## src/rtl/vend_ctrl_if.sv

```systemverilog
`default_nettype none
// =============================================================================
// Module   : vend_ctrl_if
// Brief    : Pulse inputs and display/actuator outputs of the vending controller.
// Revision : 1.0
// =============================================================================
interface vend_ctrl_if;
    logic       coin1_p;
    logic       coin5_p;
    logic       coin10_p;
    logic       sel_p;
    logic       buy_p;
    logic       cancel_p;
    logic       restock_p;
    logic [7:0] credit;
    logic [1:0] sel_idx;
    logic [7:0] price;
    logic       sold_out;
    logic       dispense;
    logic [1:0] disp_idx;
    logic       change_valid;
    logic [7:0] change_amt;
    logic       coin_reject;
    logic       buy_fail;
    logic       busy;

    modport master (
        output coin1_p, coin5_p, coin10_p, sel_p, buy_p, cancel_p, restock_p,
        input  credit, sel_idx, price, sold_out, dispense, disp_idx,
               change_valid, change_amt, coin_reject, buy_fail, busy
    );

    modport slave (
        input  coin1_p, coin5_p, coin10_p, sel_p, buy_p, cancel_p, restock_p,
        output credit, sel_idx, price, sold_out, dispense, disp_idx,
               change_valid, change_amt, coin_reject, buy_fail, busy
    );
endinterface
`default_nettype wire

```

## src/rtl/vend_ctrl.sv

```systemverilog
`default_nettype none
// =============================================================================
// Module   : vend_ctrl
// Brief    : Vending transaction controller: credit, selection, stock, dispense
//            and change-return sequencing driven by one-cycle input pulses.
// Revision : 1.0
// =============================================================================
module vend_ctrl #(
    parameter logic [7:0]  PRICE0      = 8'd3,
    parameter logic [7:0]  PRICE1      = 8'd5,
    parameter logic [7:0]  PRICE2      = 8'd8,
    parameter logic [7:0]  PRICE3      = 8'd10,
    parameter logic [7:0]  MAX_CREDIT  = 8'd99,
    parameter logic [3:0]  STOCK_INIT  = 4'd5,
    parameter int unsigned HOLD_CYCLES = 1000,
    parameter int unsigned TIMEOUT     = 1000000
) (
    input  logic       clk,
    input  logic       rst_n,
    vend_ctrl_if.slave bus
);
    typedef enum logic [1:0] {
        S_IDLE   = 2'd0,
        S_CREDIT = 2'd1,
        S_VEND   = 2'd2,
        S_REFUND = 2'd3
    } state_t;

    localparam logic [15:0] C_HOLD_LAST    = 16'(HOLD_CYCLES - 1);
    localparam logic [20:0] C_TIMEOUT_LAST = 21'(TIMEOUT - 1);

    state_t      r_state,        w_state_nx;
    logic [7:0]  r_credit,       w_credit_nx;
    logic [1:0]  r_sel,          w_sel_nx;
    logic [3:0]  r_stock [4];
    logic [3:0]  w_stock_nx [4];
    logic [20:0] r_timer,        w_timer_nx;
    logic [15:0] r_hold,         w_hold_nx;
    logic [1:0]  r_disp_idx,     w_disp_idx_nx;
    logic [7:0]  r_change_amt,   w_change_amt_nx;
    logic        r_coin_reject,  w_coin_reject_nx;
    logic        r_buy_fail,     w_buy_fail_nx;

    logic        w_any_coin;
    logic        w_any_pulse;
    logic [4:0]  w_coin_sum;
    logic [8:0]  w_credit_sum;
    logic [7:0]  w_price;
    logic        w_sold_out;
    logic        w_refund;

    assign w_any_coin   = bus.coin1_p | bus.coin5_p | bus.coin10_p;
    assign w_any_pulse  = w_any_coin | bus.sel_p | bus.buy_p | bus.cancel_p | bus.restock_p;
    assign w_coin_sum   = (bus.coin1_p  ? 5'd1  : 5'd0)
                        + (bus.coin5_p  ? 5'd5  : 5'd0)
                        + (bus.coin10_p ? 5'd10 : 5'd0);
    assign w_credit_sum = {1'b0, r_credit} + {4'b0000, w_coin_sum};
    assign w_sold_out   = (r_stock[r_sel] == 4'd0);

    always_comb begin
        case (r_sel)
            2'd0:    w_price = PRICE0;
            2'd1:    w_price = PRICE1;
            2'd2:    w_price = PRICE2;
            default: w_price = PRICE3;
        endcase
    end

    always_ff @(posedge clk or negedge rst_n) begin
        if (!rst_n) begin
            r_state       <= S_IDLE;
            r_credit      <= '0;
            r_sel         <= '0;
            for (int i = 0; i < 4; i++) r_stock[i] <= STOCK_INIT;
            r_timer       <= '0;
            r_hold        <= '0;
            r_disp_idx    <= '0;
            r_change_amt  <= '0;
            r_coin_reject <= 1'b0;
            r_buy_fail    <= 1'b0;
        end else begin
            r_state       <= w_state_nx;
            r_credit      <= w_credit_nx;
            r_sel         <= w_sel_nx;
            r_stock       <= w_stock_nx;
            r_timer       <= w_timer_nx;
            r_hold        <= w_hold_nx;
            r_disp_idx    <= w_disp_idx_nx;
            r_change_amt  <= w_change_amt_nx;
            r_coin_reject <= w_coin_reject_nx;
            r_buy_fail    <= w_buy_fail_nx;
        end
    end

    always_comb begin
        w_state_nx       = r_state;
        w_credit_nx      = r_credit;
        w_sel_nx         = r_sel;
        w_stock_nx       = r_stock;
        w_timer_nx       = '0;
        w_hold_nx        = '0;
        w_disp_idx_nx    = r_disp_idx;
        w_change_amt_nx  = r_change_amt;
        w_coin_reject_nx = 1'b0;
        w_buy_fail_nx    = 1'b0;
        w_refund         = 1'b0;

        case (r_state)
            S_IDLE, S_CREDIT: begin
                // Idle cycles in CREDIT run the refund timer; any pulse restarts it.
                if (r_state == S_CREDIT && !w_any_pulse) begin
                    if (r_timer == C_TIMEOUT_LAST) w_refund = 1'b1;
                    else                           w_timer_nx = r_timer + 21'd1;
                end else if (bus.cancel_p) begin
                    w_coin_reject_nx = w_any_coin;
                    w_refund         = (r_state == S_CREDIT);
                end else if (bus.buy_p) begin
                    w_coin_reject_nx = w_any_coin;
                    if (r_state == S_IDLE || w_sold_out || r_credit < w_price) begin
                        w_buy_fail_nx = 1'b1;
                    end else begin
                        w_stock_nx[r_sel] = r_stock[r_sel] - 4'd1;
                        w_disp_idx_nx     = r_sel;
                        w_credit_nx       = r_credit - w_price;
                        w_state_nx        = S_VEND;
                    end
                end else if (w_any_coin) begin
                    if (w_credit_sum <= {1'b0, MAX_CREDIT}) begin
                        w_credit_nx = w_credit_sum[7:0];
                        w_state_nx  = S_CREDIT;
                    end else begin
                        w_coin_reject_nx = 1'b1;
                    end
                end else if (bus.sel_p) begin
                    w_sel_nx = r_sel + 2'd1;
                end else if (bus.restock_p && r_state == S_IDLE) begin
                    for (int i = 0; i < 4; i++) w_stock_nx[i] = STOCK_INIT;
                end
            end
            default: begin
                w_coin_reject_nx = w_any_coin;
                w_buy_fail_nx    = bus.buy_p;
                if (r_hold == C_HOLD_LAST) begin
                    if (r_state == S_REFUND) begin
                        w_change_amt_nx = '0;
                        w_state_nx      = S_IDLE;
                    end else if (r_credit != 8'd0) begin
                        w_refund = 1'b1;
                    end else begin
                        w_state_nx = S_IDLE;
                    end
                end else begin
                    w_hold_nx = r_hold + 16'd1;
                end
            end
        endcase

        if (w_refund) begin
            w_change_amt_nx = r_credit;
            w_credit_nx     = '0;
            w_state_nx      = S_REFUND;
        end
    end

    assign bus.credit       = r_credit;
    assign bus.sel_idx      = r_sel;
    assign bus.price        = w_price;
    assign bus.sold_out     = w_sold_out;
    assign bus.dispense     = (r_state == S_VEND);
    assign bus.disp_idx     = r_disp_idx;
    assign bus.change_valid = (r_state == S_REFUND);
    assign bus.change_amt   = r_change_amt;
    assign bus.coin_reject  = r_coin_reject;
    assign bus.buy_fail     = r_buy_fail;
    assign bus.busy         = (r_state == S_VEND) || (r_state == S_REFUND);
endmodule
`default_nettype wire

```

## src/flat_wrapper.sv

```systemverilog
// flat-port wrapper written by rule: the top's interface ports become plain ports
module vend_ctrl_flat 
#(
    parameter logic [7:0]  PRICE0      = 8'd3,
    parameter logic [7:0]  PRICE1      = 8'd5,
    parameter logic [7:0]  PRICE2      = 8'd8,
    parameter logic [7:0]  PRICE3      = 8'd10,
    parameter logic [7:0]  MAX_CREDIT  = 8'd99,
    parameter logic [3:0]  STOCK_INIT  = 4'd5,
    parameter int unsigned HOLD_CYCLES = 1000,
    parameter int unsigned TIMEOUT     = 1000000
)
  (clk, rst_n, bus_coin1_p, bus_coin5_p, bus_coin10_p, bus_sel_p, bus_buy_p, bus_cancel_p, bus_restock_p, bus_credit, bus_sel_idx, bus_price, bus_sold_out, bus_dispense, bus_disp_idx, bus_change_valid, bus_change_amt, bus_coin_reject, bus_buy_fail, bus_busy);
  vend_ctrl_if bus_i ();
  input  logic clk;
  input  logic rst_n;
  input wire logic [$bits(bus_i.coin1_p)-1:0] bus_coin1_p;
  input wire logic [$bits(bus_i.coin5_p)-1:0] bus_coin5_p;
  input wire logic [$bits(bus_i.coin10_p)-1:0] bus_coin10_p;
  input wire logic [$bits(bus_i.sel_p)-1:0] bus_sel_p;
  input wire logic [$bits(bus_i.buy_p)-1:0] bus_buy_p;
  input wire logic [$bits(bus_i.cancel_p)-1:0] bus_cancel_p;
  input wire logic [$bits(bus_i.restock_p)-1:0] bus_restock_p;
  output wire logic [$bits(bus_i.credit)-1:0] bus_credit;
  output wire logic [$bits(bus_i.sel_idx)-1:0] bus_sel_idx;
  output wire logic [$bits(bus_i.price)-1:0] bus_price;
  output wire logic [$bits(bus_i.sold_out)-1:0] bus_sold_out;
  output wire logic [$bits(bus_i.dispense)-1:0] bus_dispense;
  output wire logic [$bits(bus_i.disp_idx)-1:0] bus_disp_idx;
  output wire logic [$bits(bus_i.change_valid)-1:0] bus_change_valid;
  output wire logic [$bits(bus_i.change_amt)-1:0] bus_change_amt;
  output wire logic [$bits(bus_i.coin_reject)-1:0] bus_coin_reject;
  output wire logic [$bits(bus_i.buy_fail)-1:0] bus_buy_fail;
  output wire logic [$bits(bus_i.busy)-1:0] bus_busy;
  assign bus_i.coin1_p = bus_coin1_p;
  assign bus_i.coin5_p = bus_coin5_p;
  assign bus_i.coin10_p = bus_coin10_p;
  assign bus_i.sel_p = bus_sel_p;
  assign bus_i.buy_p = bus_buy_p;
  assign bus_i.cancel_p = bus_cancel_p;
  assign bus_i.restock_p = bus_restock_p;
  assign bus_credit = bus_i.credit;
  assign bus_sel_idx = bus_i.sel_idx;
  assign bus_price = bus_i.price;
  assign bus_sold_out = bus_i.sold_out;
  assign bus_dispense = bus_i.dispense;
  assign bus_disp_idx = bus_i.disp_idx;
  assign bus_change_valid = bus_i.change_valid;
  assign bus_change_amt = bus_i.change_amt;
  assign bus_coin_reject = bus_i.coin_reject;
  assign bus_buy_fail = bus_i.buy_fail;
  assign bus_busy = bus_i.busy;
  vend_ctrl #(.PRICE0(PRICE0), .PRICE1(PRICE1), .PRICE2(PRICE2), .PRICE3(PRICE3), .MAX_CREDIT(MAX_CREDIT), .STOCK_INIT(STOCK_INIT), .HOLD_CYCLES(HOLD_CYCLES), .TIMEOUT(TIMEOUT)) u_core (.clk(clk), .rst_n(rst_n), .bus(bus_i));
endmodule
```

## config.mk

```make
export PLATFORM = asap7
export DESIGN_NAME = vend_ctrl_flat
export DESIGN_NICKNAME = d
export VERILOG_FILES = /design/src/rtl/vend_ctrl_if.sv /design/src/rtl/vend_ctrl.sv /design/src/flat_wrapper.sv
export SDC_FILE = /design/constraint.sdc
export NUM_CORES = 1
export LEC_CHECK = 0
export BUFFER_PORTS_ARGS = -buffer_cell BUFx2_ASAP7_75t_R
export CAP_MARGIN = 20
export CORE_MARGIN = 1.2
export CORE_UTILIZATION = 58
export CORNER = BC
export CTS_BUF_LIST = BUFx4_ASAP7_75t_R
export CTS_CLUSTER_DIAMETER = 10
export CTS_CLUSTER_SIZE = 12
export DETAILED_ROUTE_END_ITERATION = 8
export PLACE_DENSITY = 0.79
export SYNTH_ARGS = -nofsm -noshare
export SYNTH_HDL_FRONTEND = slang
export SYNTH_SLANG_ARGS = --single-unit
```

## constraint.sdc

```tcl
# times in ps, capacitances in fF
create_clock -name clk -period 490 [get_ports clk]
set_input_delay 49 -clock clk [delete_from_list [all_inputs] [get_ports clk]]
set_output_delay 49 -clock clk [all_outputs]
set_load 5 [all_outputs]
```

==> impl_metrics.toml, run 1 <==
[job]
maxCapViolCount = 0

[critical_path]
rr_worst_depth = 12
required_ps = 522
end_kind = "flop"
worstSetupStartpointType = "flop"
cp_data_arrival_time_ps = 416
crit_fanout = 22
path_class = "reg2reg"

[final_layout]
finalNonFillerCells = 682
final_cell_mix = "DFFASRHQNx1, TIEHIx1, INVx1"
syn_to_final_growth_pct = 11.6
fill_cells = 655
antenna_cells = 0
multiInputGateArea_um2 = 35.9
regArea_um2 = 29.2
drive_gt1_share_pct = 28.4
layout.nets = 611

[route]
final_antenna_net_count = 0
drc = 0
firstDrtPassIters = 3
wl_um = 1250
viasPerCell = 7.05
vias = 4810
wl_m2_um = 471
wl_m3_um = 631
wl_per_cell_um = 1.83
dr_wl_m4_um = 119
drtIter0Drc = 133

[synth]
synthAdderAreaFrac_pct = 1.17
syn_area_per_cell_um2 = 0.141
synth-seq-cells = 77
async_flop_share_pct = 100
synthTopCellsByArea = "DFFASRHQNx1, AND3x1, NAND2x1"
synth_ff_type = "DFFASRHQNx1"
synth-simple-area-share_pct = 27.4
synth_xor_area_share_pct = 4.83
synth_compound_area_share_pct = 18.1
synth_comb_area_leader = "simple AND/OR/NAND/NOR gates"
yosys_warnings = 1
ys_types = 44
synth_cells = 496
yosys.area.top_type = "DFFASRHQNx1"
ys_seq_area_share_pct = 41.8
synth_area_um2 = 69.8
synth_top_cell_area_share_pct = 41.8

[worst_hold_path]
holdCritPathClass = "in2async"

[floorplanning]
rows = 40
die_area_um2 = 179
dieWidth_um = 13.4
start_util_pct = 59.2
die_y_um = 13.4
core_region_area_um2 = 118
io_pins = 43

[clocking]
hold_buffers = 0
clk_latency_ps = 47
cts_tree = "done"
cts_resized = 0
cts_buffers = 9
cts_buffer_depth = 2
cts_root_buffer = "BUFx4"
cts_sinks = 77
htreeDepth = 3
path_clk_slew_ps = 19
cts_setup_buffers = 0

[global_routing]
grt_max_degree = 57
track_usage_pct = 8.59
gr-total-overflow = 0
grt_pass1_vias = 4396
grt_first_pass_wirelength_um = 2050

[sta]
rsz0062_at_grt = "no"
slew_violations = 0
fmax_mhz = 2600
hold_viol_final = 0
min_period_over_period_pct = 78.4
finalSetupViolCount = 0
skew_ps = 4.18
slew_headroom_pct = 61.1
worstMarginPinSlew_ps = 125
min_period_ps = 384
setup_tns_ps = 0

[pwr]
p_per_area_nw_per_um2 = 10200
leakage_uw = 0.0404
pwr-share-clk_pct = 17.0
intPower_uw = 460
power_switching_share_pct = 41.9
p_sw_uw = 331
pwr-share-seq_pct = 37.7
irDropWorstVdd_mv = 5.89
power_uw = 791
p_comb_share_pct = 45.3

[placed_design]
place_congestion = 0.528
dp_cells = 667
dp_hpwl_um = 931
port_buffers = 38

[run_status]
status = "finished, final reports clean"
## cell type report
cell class	count	area share, %
well taps	80	3.00
repair buffers	41	3.90
multi-input cells	332	46.1
tie cells	81	4.55
inverters	56	3.15
flip-flops and latches	77	37.5
clock inverters	5	0.450
clock buffers	10	1.31
## power by group through the flow
stage	Clock (µW)	Combinational [µW]	Sequential, µW
detailed placement	0	358	303
finish	135	358	298
floorplan	0	326	274
global placement	0	353	301
global route	142	374	301
CTS	136	359	298
## worst max-delay path, cell delays in order, from the launching register on
cell	delay (ps)
DFFASRHQNx1	92
XNOR2x2	40
FAx1	20
FAx1	22
INVx1	13
FAx1	24
AO22x1	25
AO31x2	28
AO21x1	22
NOR2x1	26
AND2x2	26
OAI21x1	8
AND4x1	23
## flip-flops by register name (all words and copies together), names as in the netlist
signal and count:
u_core.bus.change_amt 8, u_core.bus.disp_idx 2, u_core.bus.buy_fail 1, u_core.bus.coin_reject 1, u_core.bus.credit 8, u_core.r_timer 21, u_core.bus.sel_idx 2, u_core.r_hold 16
u_core.r_stock 16, u_core.r_state 2
## per-stage QoR
stage                     hold WS [ps]  cell area, µm²  setup WS (ps)  utilization [%]
after floorplan                   23.2            73.2           99.2                -
after global placement            38.6            76.5            108             64.9
after detailed placement          38.8            76.5            102             64.9
after CTS                         11.5            77.8            106             66.1
after global routing              9.42            77.8           89.6             66.1
final                             9.95            77.8            106             66.1
## Yosys cell counts (2+ instances only)
cell	instances
XOR2x2	10
OR5x1	2
AOI21x1	9
XNOR2x2	11
AO31x2	3
INVx1	56
OR3x1	24
NOR2x1	13
AO221x1	2
AOI211x1	2
AND2x2	30
BUFx2	29
DFFASRHQNx1	77
OR2x2	18
AND3x1	41
OA21x2	13
OR4x1	5
OA22x2	2
AO21x1	25
NAND2x1	41
AO211x2	5
NAND3x1	2
OAI22x1	9
OR2x4	5
AND4x1	13
OA211x2	7
OAI21x1	10
OR3x4	2
FAx1	4
OR3x2	3
AO32x1	8
AND5x1	3
## logic make-up (layout without fill, tap and decap cells)
family / count (synthesis) / after routing
compound gates: 101 / 101
xor+xnor: 21 / 21
simple gates: 206 / 206
flops: 77 / 77
buf+inv: 85 / 112
other cells: 2 / 81
fa+ha+maj: 4 / 4
## metal layers
layer  GRT usage [%]  share of wire, %
M7                 0                 0
M6                 0                 0
M5              1.76               1.8
M4              2.46               9.6
M3              17.3                51
M2              20.5                38
## worst paths after layout
| check | start | endpoint | slack, ps |
|---|---|---|---|
| min | rst_n | u_core.bus.disp_idx[0] | 10 |
| max reg2reg | u_core.bus.sel_idx[0] | u_core.bus.credit[4] | 106 |
| max in group asynchronous | rst_n | u_core.r_hold[8] | 381 |
| max | u_core.bus.sel_idx[0] | u_core.bus.credit[4] | 106 |
| min in group clk | bus_coin1_p | u_core.bus.coin_reject | 37 |
| min reg2reg | u_core.r_stock[4] | u_core.r_stock[4] | 39 |
Note: power is estimated with default switching activity, not from simulation.
==> inputs of run 2 (changes only) <==
Settings changed: ABC_AREA set to 1, CORE_UTILIZATION 58 to 56, PLACE_DENSITY 0.79 to 0.8.
Clock period 490 ps to 320 ps, I/O delays scaled along.
==> impl_metrics.toml, run 2 <==
[run_status]
status = "finished, final reports clean"

[pwr]
pwr-share-seq_pct = 27.9
leakage_uw = 0.0416
intPower_uw = 927
p_sw_uw = 896
p_comb_share_pct = 60.3
irDropWorstVdd_mv = 5.91
p_per_area_nw_per_um2 = 22100
power_switching_share_pct = 49.2
pwr-share-clk_pct = 11.8

[clocking]
path_clk_slew_ps = 20
cts_root_buffer = "BUFx4"
cts_buffer_depth = 2
htreeDepth = 3
cts_sinks = 77
cts_buffers = 9
cts_tree = "done"
clk_latency_ps = 48

[critical_path]
cp_common_cell = "FAx1"
cp_data_arrival_time_ps = 339
worstSetupStartpointType = "flop"
crit_chain = "BUFx6f > INVx8 > NOR2x2 > NOR2x2 > FAx1 > FAx1 > INVx1 > FAx1 > BUFx3 > AND3x2 > AND3x1 > AOI21x1 > XOR2x2 > NAND2x1 > OAI21x1"
crit_fanout = 8
required_ps = 353
end_kind = "flop"
slowest_delay_ps = 44
slowest_stage = "DFFASRHQNx1"
path_class = "reg2reg"

[placed_design]
port_buffers = 38
dp_hpwl_um = 1050
place_congestion = 0.553

[route]
viasPerCell = 6.54
vias = 5028
drtIter0Drc = 139
final_antenna_net_count = 0
wl_um = 1340
firstDrtPassIters = 3
wl_per_cell_um = 1.74
drc = 0

[synth]
synth_cells = 558
yosys.area.top_type = "DFFASRHQNx1"
ys_types = 40
yosys_warnings = 1
synth_top_cells_by_count = "INVx1, DFFASRHQNx1, NAND2x1, NOR2x1, AND3x1"
synth_area_um2 = 72.7
synth_ff_type = "DFFASRHQNx1"
async_flop_share_pct = 100
synthTopCellsByArea = "DFFASRHQNx1, INVx1, NAND2x1"
yosysMostFrequentCell = "INVx1"
synth-seq-cells = 77
synth_xor_area_share_pct = 3.75
syn_area_per_cell_um2 = 0.130
ys_seq_area_share_pct = 40.1
synth-simple-area-share_pct = 25.6
synthAdderAreaFrac_pct = 1.12
synth_compound_area_share_pct = 19.3
synth_top_cell_area_share_pct = 40.1
synth_comb_area_leader = "simple AND/OR/NAND/NOR gates"

[final_layout]
final_cell_mix = "INVx1, DFFASRHQNx1, TIEHIx1"
largest_reg_flops = 21
fill_cells = 678
layout_commonest_cell = "INVx1"
regArea_um2 = 29.2
antenna_cells = 0
drive_gt1_share_pct = 22.9
final_core_util_pct = 65.9
reg.largest.list = "u_core.r_timer (21), u_core.r_hold (16), u_core.r_stock (16)"
regMostFlops = "u_core.r_timer"
syn_to_final_growth_pct = 13.7
multiInputGateArea_um2 = 36.3
layout.nets = 695

[sta]
slew_headroom_pct = 55.7
rsz0062_at_grt = "no"
finalSetupViolCount = 0
skew_ps = 3.67
min_period_over_period_pct = 95.7
fmax_mhz = 3270
min_period_ps = 306
hold_viol_final = 0
slew_violations = 0
worstMarginPinSlew_ps = 142
setup_tns_ps = 0

[floorplanning]
dieWidth_um = 13.8
die_y_um = 13.8
die_area_um2 = 190
io_pins = 43
start_util_pct = 57.9
rows = 41
core_region_area_um2 = 126

[worst_hold_path]
holdCritPathClass = "in2async"

[global_routing]
m3_usage_pct = 17.6
grt_first_pass_wirelength_um = 2220
grt_max_degree = 35
grt.busiest_layer = "M2"
grt_pass1_vias = 4741
m4_usage_pct = 1.84
m2_usage_pct = 20.3
track_usage_pct = 8.69
gr-total-overflow = 0

[job]
maxCapViolCount = 0
[run 2: cell families after synthesis]
family,Yosys count
compound gates,124
xor+xnor,17
fa+ha+maj,4
buf+inv,136
flops,77
other cells,2
simple gates,198
[run 2: cell type report]
| cell class | instances | area share, % |
|---|---|---|
| inverters | 115 | 6.45 |
| flip-flops and latches | 77 | 35.3 |
| repair buffers | 55 | 5.36 |
| multi-input cells | 343 | 44.0 |
| clock inverters | 7 | 0.635 |
| tie cells | 81 | 4.28 |
| clock buffers | 9 | 1.11 |
| well taps | 82 | 2.89 |
[run 2: timing repair]
action | CTS | global route
setup buffers | 1 | 5
gates resized for setup | 0 | 1
pin swaps | 1 | 1
endpoints found under the setup margin | 2 | 13
hold buffers | 0 | 0
[run 2: power by group through the flow]
stage	Clock, µW	Sequential [µW]	Combinational, µW
final	215	508	1100
after global routing	227	513	1150
after CTS	216	512	1080
after detailed placement	0	521	1070
after global placement	0	518	1060
after floorplan	0	488	939
[run 2: critical path, delay by kind of cell (launching register included)]
kind | cells | cell delay (ps)
AO/OA/AOI/OAI | 2 | 15
XOR/XNOR | 1 | 26
adder cells (fa/ha/maj) | 3 | 61
buffers and inverters | 4 | 60
flip-flops | 1 | 44
AND/OR/NAND/NOR | 5 | 81
[run 2: final timing paths]
path / slack [ps] / start / end / depth (start not counted)
setup / recovery: 14 / u_core.bus.sel_idx[1] / u_core.bus.credit[7] / 15
hold / removal: 0.3 / rst_n / u_core.r_stock[3] / 1
setup reg to reg: 14 / u_core.bus.sel_idx[1] / u_core.bus.credit[7] / 15
hold reg to reg: 38 / u_core.r_stock[9] / u_core.r_stock[9] / 1
max in group asynchronous: 234 / rst_n / u_core.r_hold[4] / 2
min in group clk: 8 / bus_cancel_p / u_core.bus.buy_fail / 3
[run 2: per-layer routing]
metal	up-vias	part of all wire (%)	routed length [µm]
M1	1936	-	-
M6	0	0	0
M5	0	3.1	41
M2	2767	36	487
M3	280	51	681
M7	-	0	0
M4	45	9.5	127
[run 2: per-stage QoR]
step / instances / area [µm²] / total power [µW] / worst slack [ps] / hold WS (ps)
2_1_floorplan: 637 / 76.3 / 1430 / -36.2 / 6.21
3_3_place_gp: 747 / 80.6 / 1580 / 7.88 / 37.3
3_5_place_dp: 747 / 80.6 / 1590 / 2.82 / 37.7
4_1_cts: 764 / 82.2 / 1800 / 4.27 / 4.39
5_1_grt: 769 / 82.7 / 1890 / 0.901 / 3.04
6_report: 769 / 82.7 / 1820 / 13.8 / 0.253
==> inputs of run 3 (changes only) <==
Settings changed: PLACE_DENSITY 0.8 to 0.89.
==> impl_metrics.toml, run 3 (synthesis results as in run 2) <==
[floorplanning]
start_util_pct = 57.9
die_area_um2 = 190
rows = 41
io_pins = 43
dieWidth_um = 13.8
core_region_area_um2 = 126
die_y_um = 13.8

[route]
wl_um = 1330
vias = 5139
drtIter0Drc = 113
viasPerCell = 6.67
wl_per_cell_um = 1.72
drc = 0
firstDrtPassIters = 4
final_antenna_net_count = 0

[run_status]
status = "finished, final reports clean"

[clocking]
hold_buffers = 0
cts_buffer_depth = 2
htreeDepth = 3
clk_latency_ps = 48
cts_buffers = 9
cts_tree = "done"
cts_resized = 0
cts_sinks = 77
path_clk_slew_ps = 18
cts_root_buffer = "BUFx4"

[global_routing]
grt_max_degree = 51
grt.busiest_layer = "M2"
m2_usage_pct = 20.0
track_usage_pct = 8.67
m3_usage_pct = 18.2
gr-total-overflow = 0
grt_pass1_vias = 4672
m4_usage_pct = 2.21
grt_first_pass_wirelength_um = 2200

[worst_hold_path]
hold_end = "u_core.bus.buy_fail"
holdCritPathClass = "in2reg"
holdPathStages = 3
hold_start = "bus_cancel_p"

[critical_path]
cp_data_arrival_time_ps = 342
worstSetupStartpointType = "flop"
r2r_slack_ps = 12
end_kind = "flop"
timing.rr.end = "u_core.bus.credit[7]"
r2r-start = "u_core.bus.sel_idx[1]"
required_ps = 354
path_class = "reg2reg"
rr_worst_depth = 15
crit_fanout = 8

[final_layout]
antenna_cells = 0
layout.nets = 697
fill_cells = 633
syn_to_final_growth_pct = 14.0
regMostFlops = "u_core.r_timer"
final_area_um2 = 82.9
largest_reg_flops = 21
drive_gt1_share_pct = 22.9
reg.largest.list = "u_core.r_timer (21), u_core.r_hold (16), u_core.r_stock (16)"
layout_commonest_cell = "INVx1"
final_core_util_pct = 66.1
final_cell_mix = "INVx1, DFFASRHQNx1, TIEHIx1"

[job]
maxCapViolCount = 0

[sta]
fmax_mhz = 3250
worstMarginPinSlew_ps = 186
slew_headroom_pct = 41.9
rsz0062_at_grt = "no"
skew_ps = 3.47
finalSetupViolCount = 0
holdWs_ps = 9.73
hold_viol_final = 0
slew_violations = 0
min_period_over_period_pct = 96.2
min_period_ps = 308

[pwr]
p_per_area_nw_per_um2 = 22100
power_uw = 1830
irDropWorstVdd_mv = 6.50
leakage_uw = 0.0419

[placed_design]
port_buffers = 38
dpl_cell_area_um2 = 80.6
place_congestion = 0.553
dp_hpwl_um = 1030
==> run 3: layout make-up <==
type | instances | area, µm² | share of cell area, %
Clock buffer | 10 | 1.02 | 1.23
Timing Repair Buffer | 57 | 4.67 | 5.63
Sequential cell | 77 | 29.2 | 35.2
Tap cell | 82 | 2.39 | 2.88
Inverter | 115 | 5.34 | 6.43
Clock inverter | 6 | 0.452 | 0.545
Multi-Input combinational cell | 343 | 36.3 | 43.8
Tie cell | 81 | 3.54 | 4.27
==> run 3: report_power, final <==
| part | leakage, µW | internal (µW) | switching [µW] |
|---|---|---|---|
| Sequential | 0.00823 | 413 | 93.0 |
| Combinational | 0.0326 | 441 | 671 |
| Clock | 0.00107 | 84.2 | 133 |
| Total | 0.0419 | 937 | 897 |
==> run 3: through the flow <==
stage               setup TNS [ps]  setup slack, ps  instances
floorplan                     -733            -36.2        637
global placement                 0             8.36        747
detailed placement          -0.214           -0.214        747
CTS                              0             8.07        766
global route                     0             1.74        771
finish                           0             12.2        771
==> run 3: per-layer routing <==
metal  wire length, µm  part of all wire, %
M2                 466                   35
M3                 695                   52
M4                 136                   10
M5                  29                  2.2
M6                   0                    0
M7                   0                    0
==> run 3: worst max path at each step <==
| stage | from | to | slack [ps] | cells past startpoint |
|---|---|---|---|---|
| 6_report | u_core.bus.sel_idx[1] | u_core.bus.credit[7] | 12 | 15 |
| 5_1_grt | u_core.bus.sel_idx[0] | u_core.bus.credit[7] | 2 | 15 |
| 4_1_cts | u_core.bus.sel_idx[1] | u_core.bus.credit[5] | 8 | 14 |
| 3_5_place_dp | u_core.bus.sel_idx[0] | u_core.r_stock[6] | -0.2 | 14 |
| 3_3_place_gp | u_core.bus.sel_idx[1] | u_core.r_stock[10] | 8 | 15 |
| 2_1_floorplan | u_core.bus.sel_idx[1] | u_core.r_stock[10] | -36 | 15 |
==> run 3: critical path: stages, from the launching register on <==
cell	delay, ps
DFFASRHQNx1	44
BUFx6f	20
INVx8	9
NOR2x2	10
NOR2x2	11
FAx1	19
FAx1	21
INVx1	14
FAx1	25
BUFx3	20
AND3x1	24
AND3x1	23
AOI21x1	9
XOR2x2	27
NAND2x1	8
OAI21x1	6
==> run 3: timing repair <==
item,in CTS,in global routing
pin swaps,1,1
setup buffers,3,5
gates cloned,0,0
endpoints found under the setup margin,12,16
hold endpoints to repair,0,0
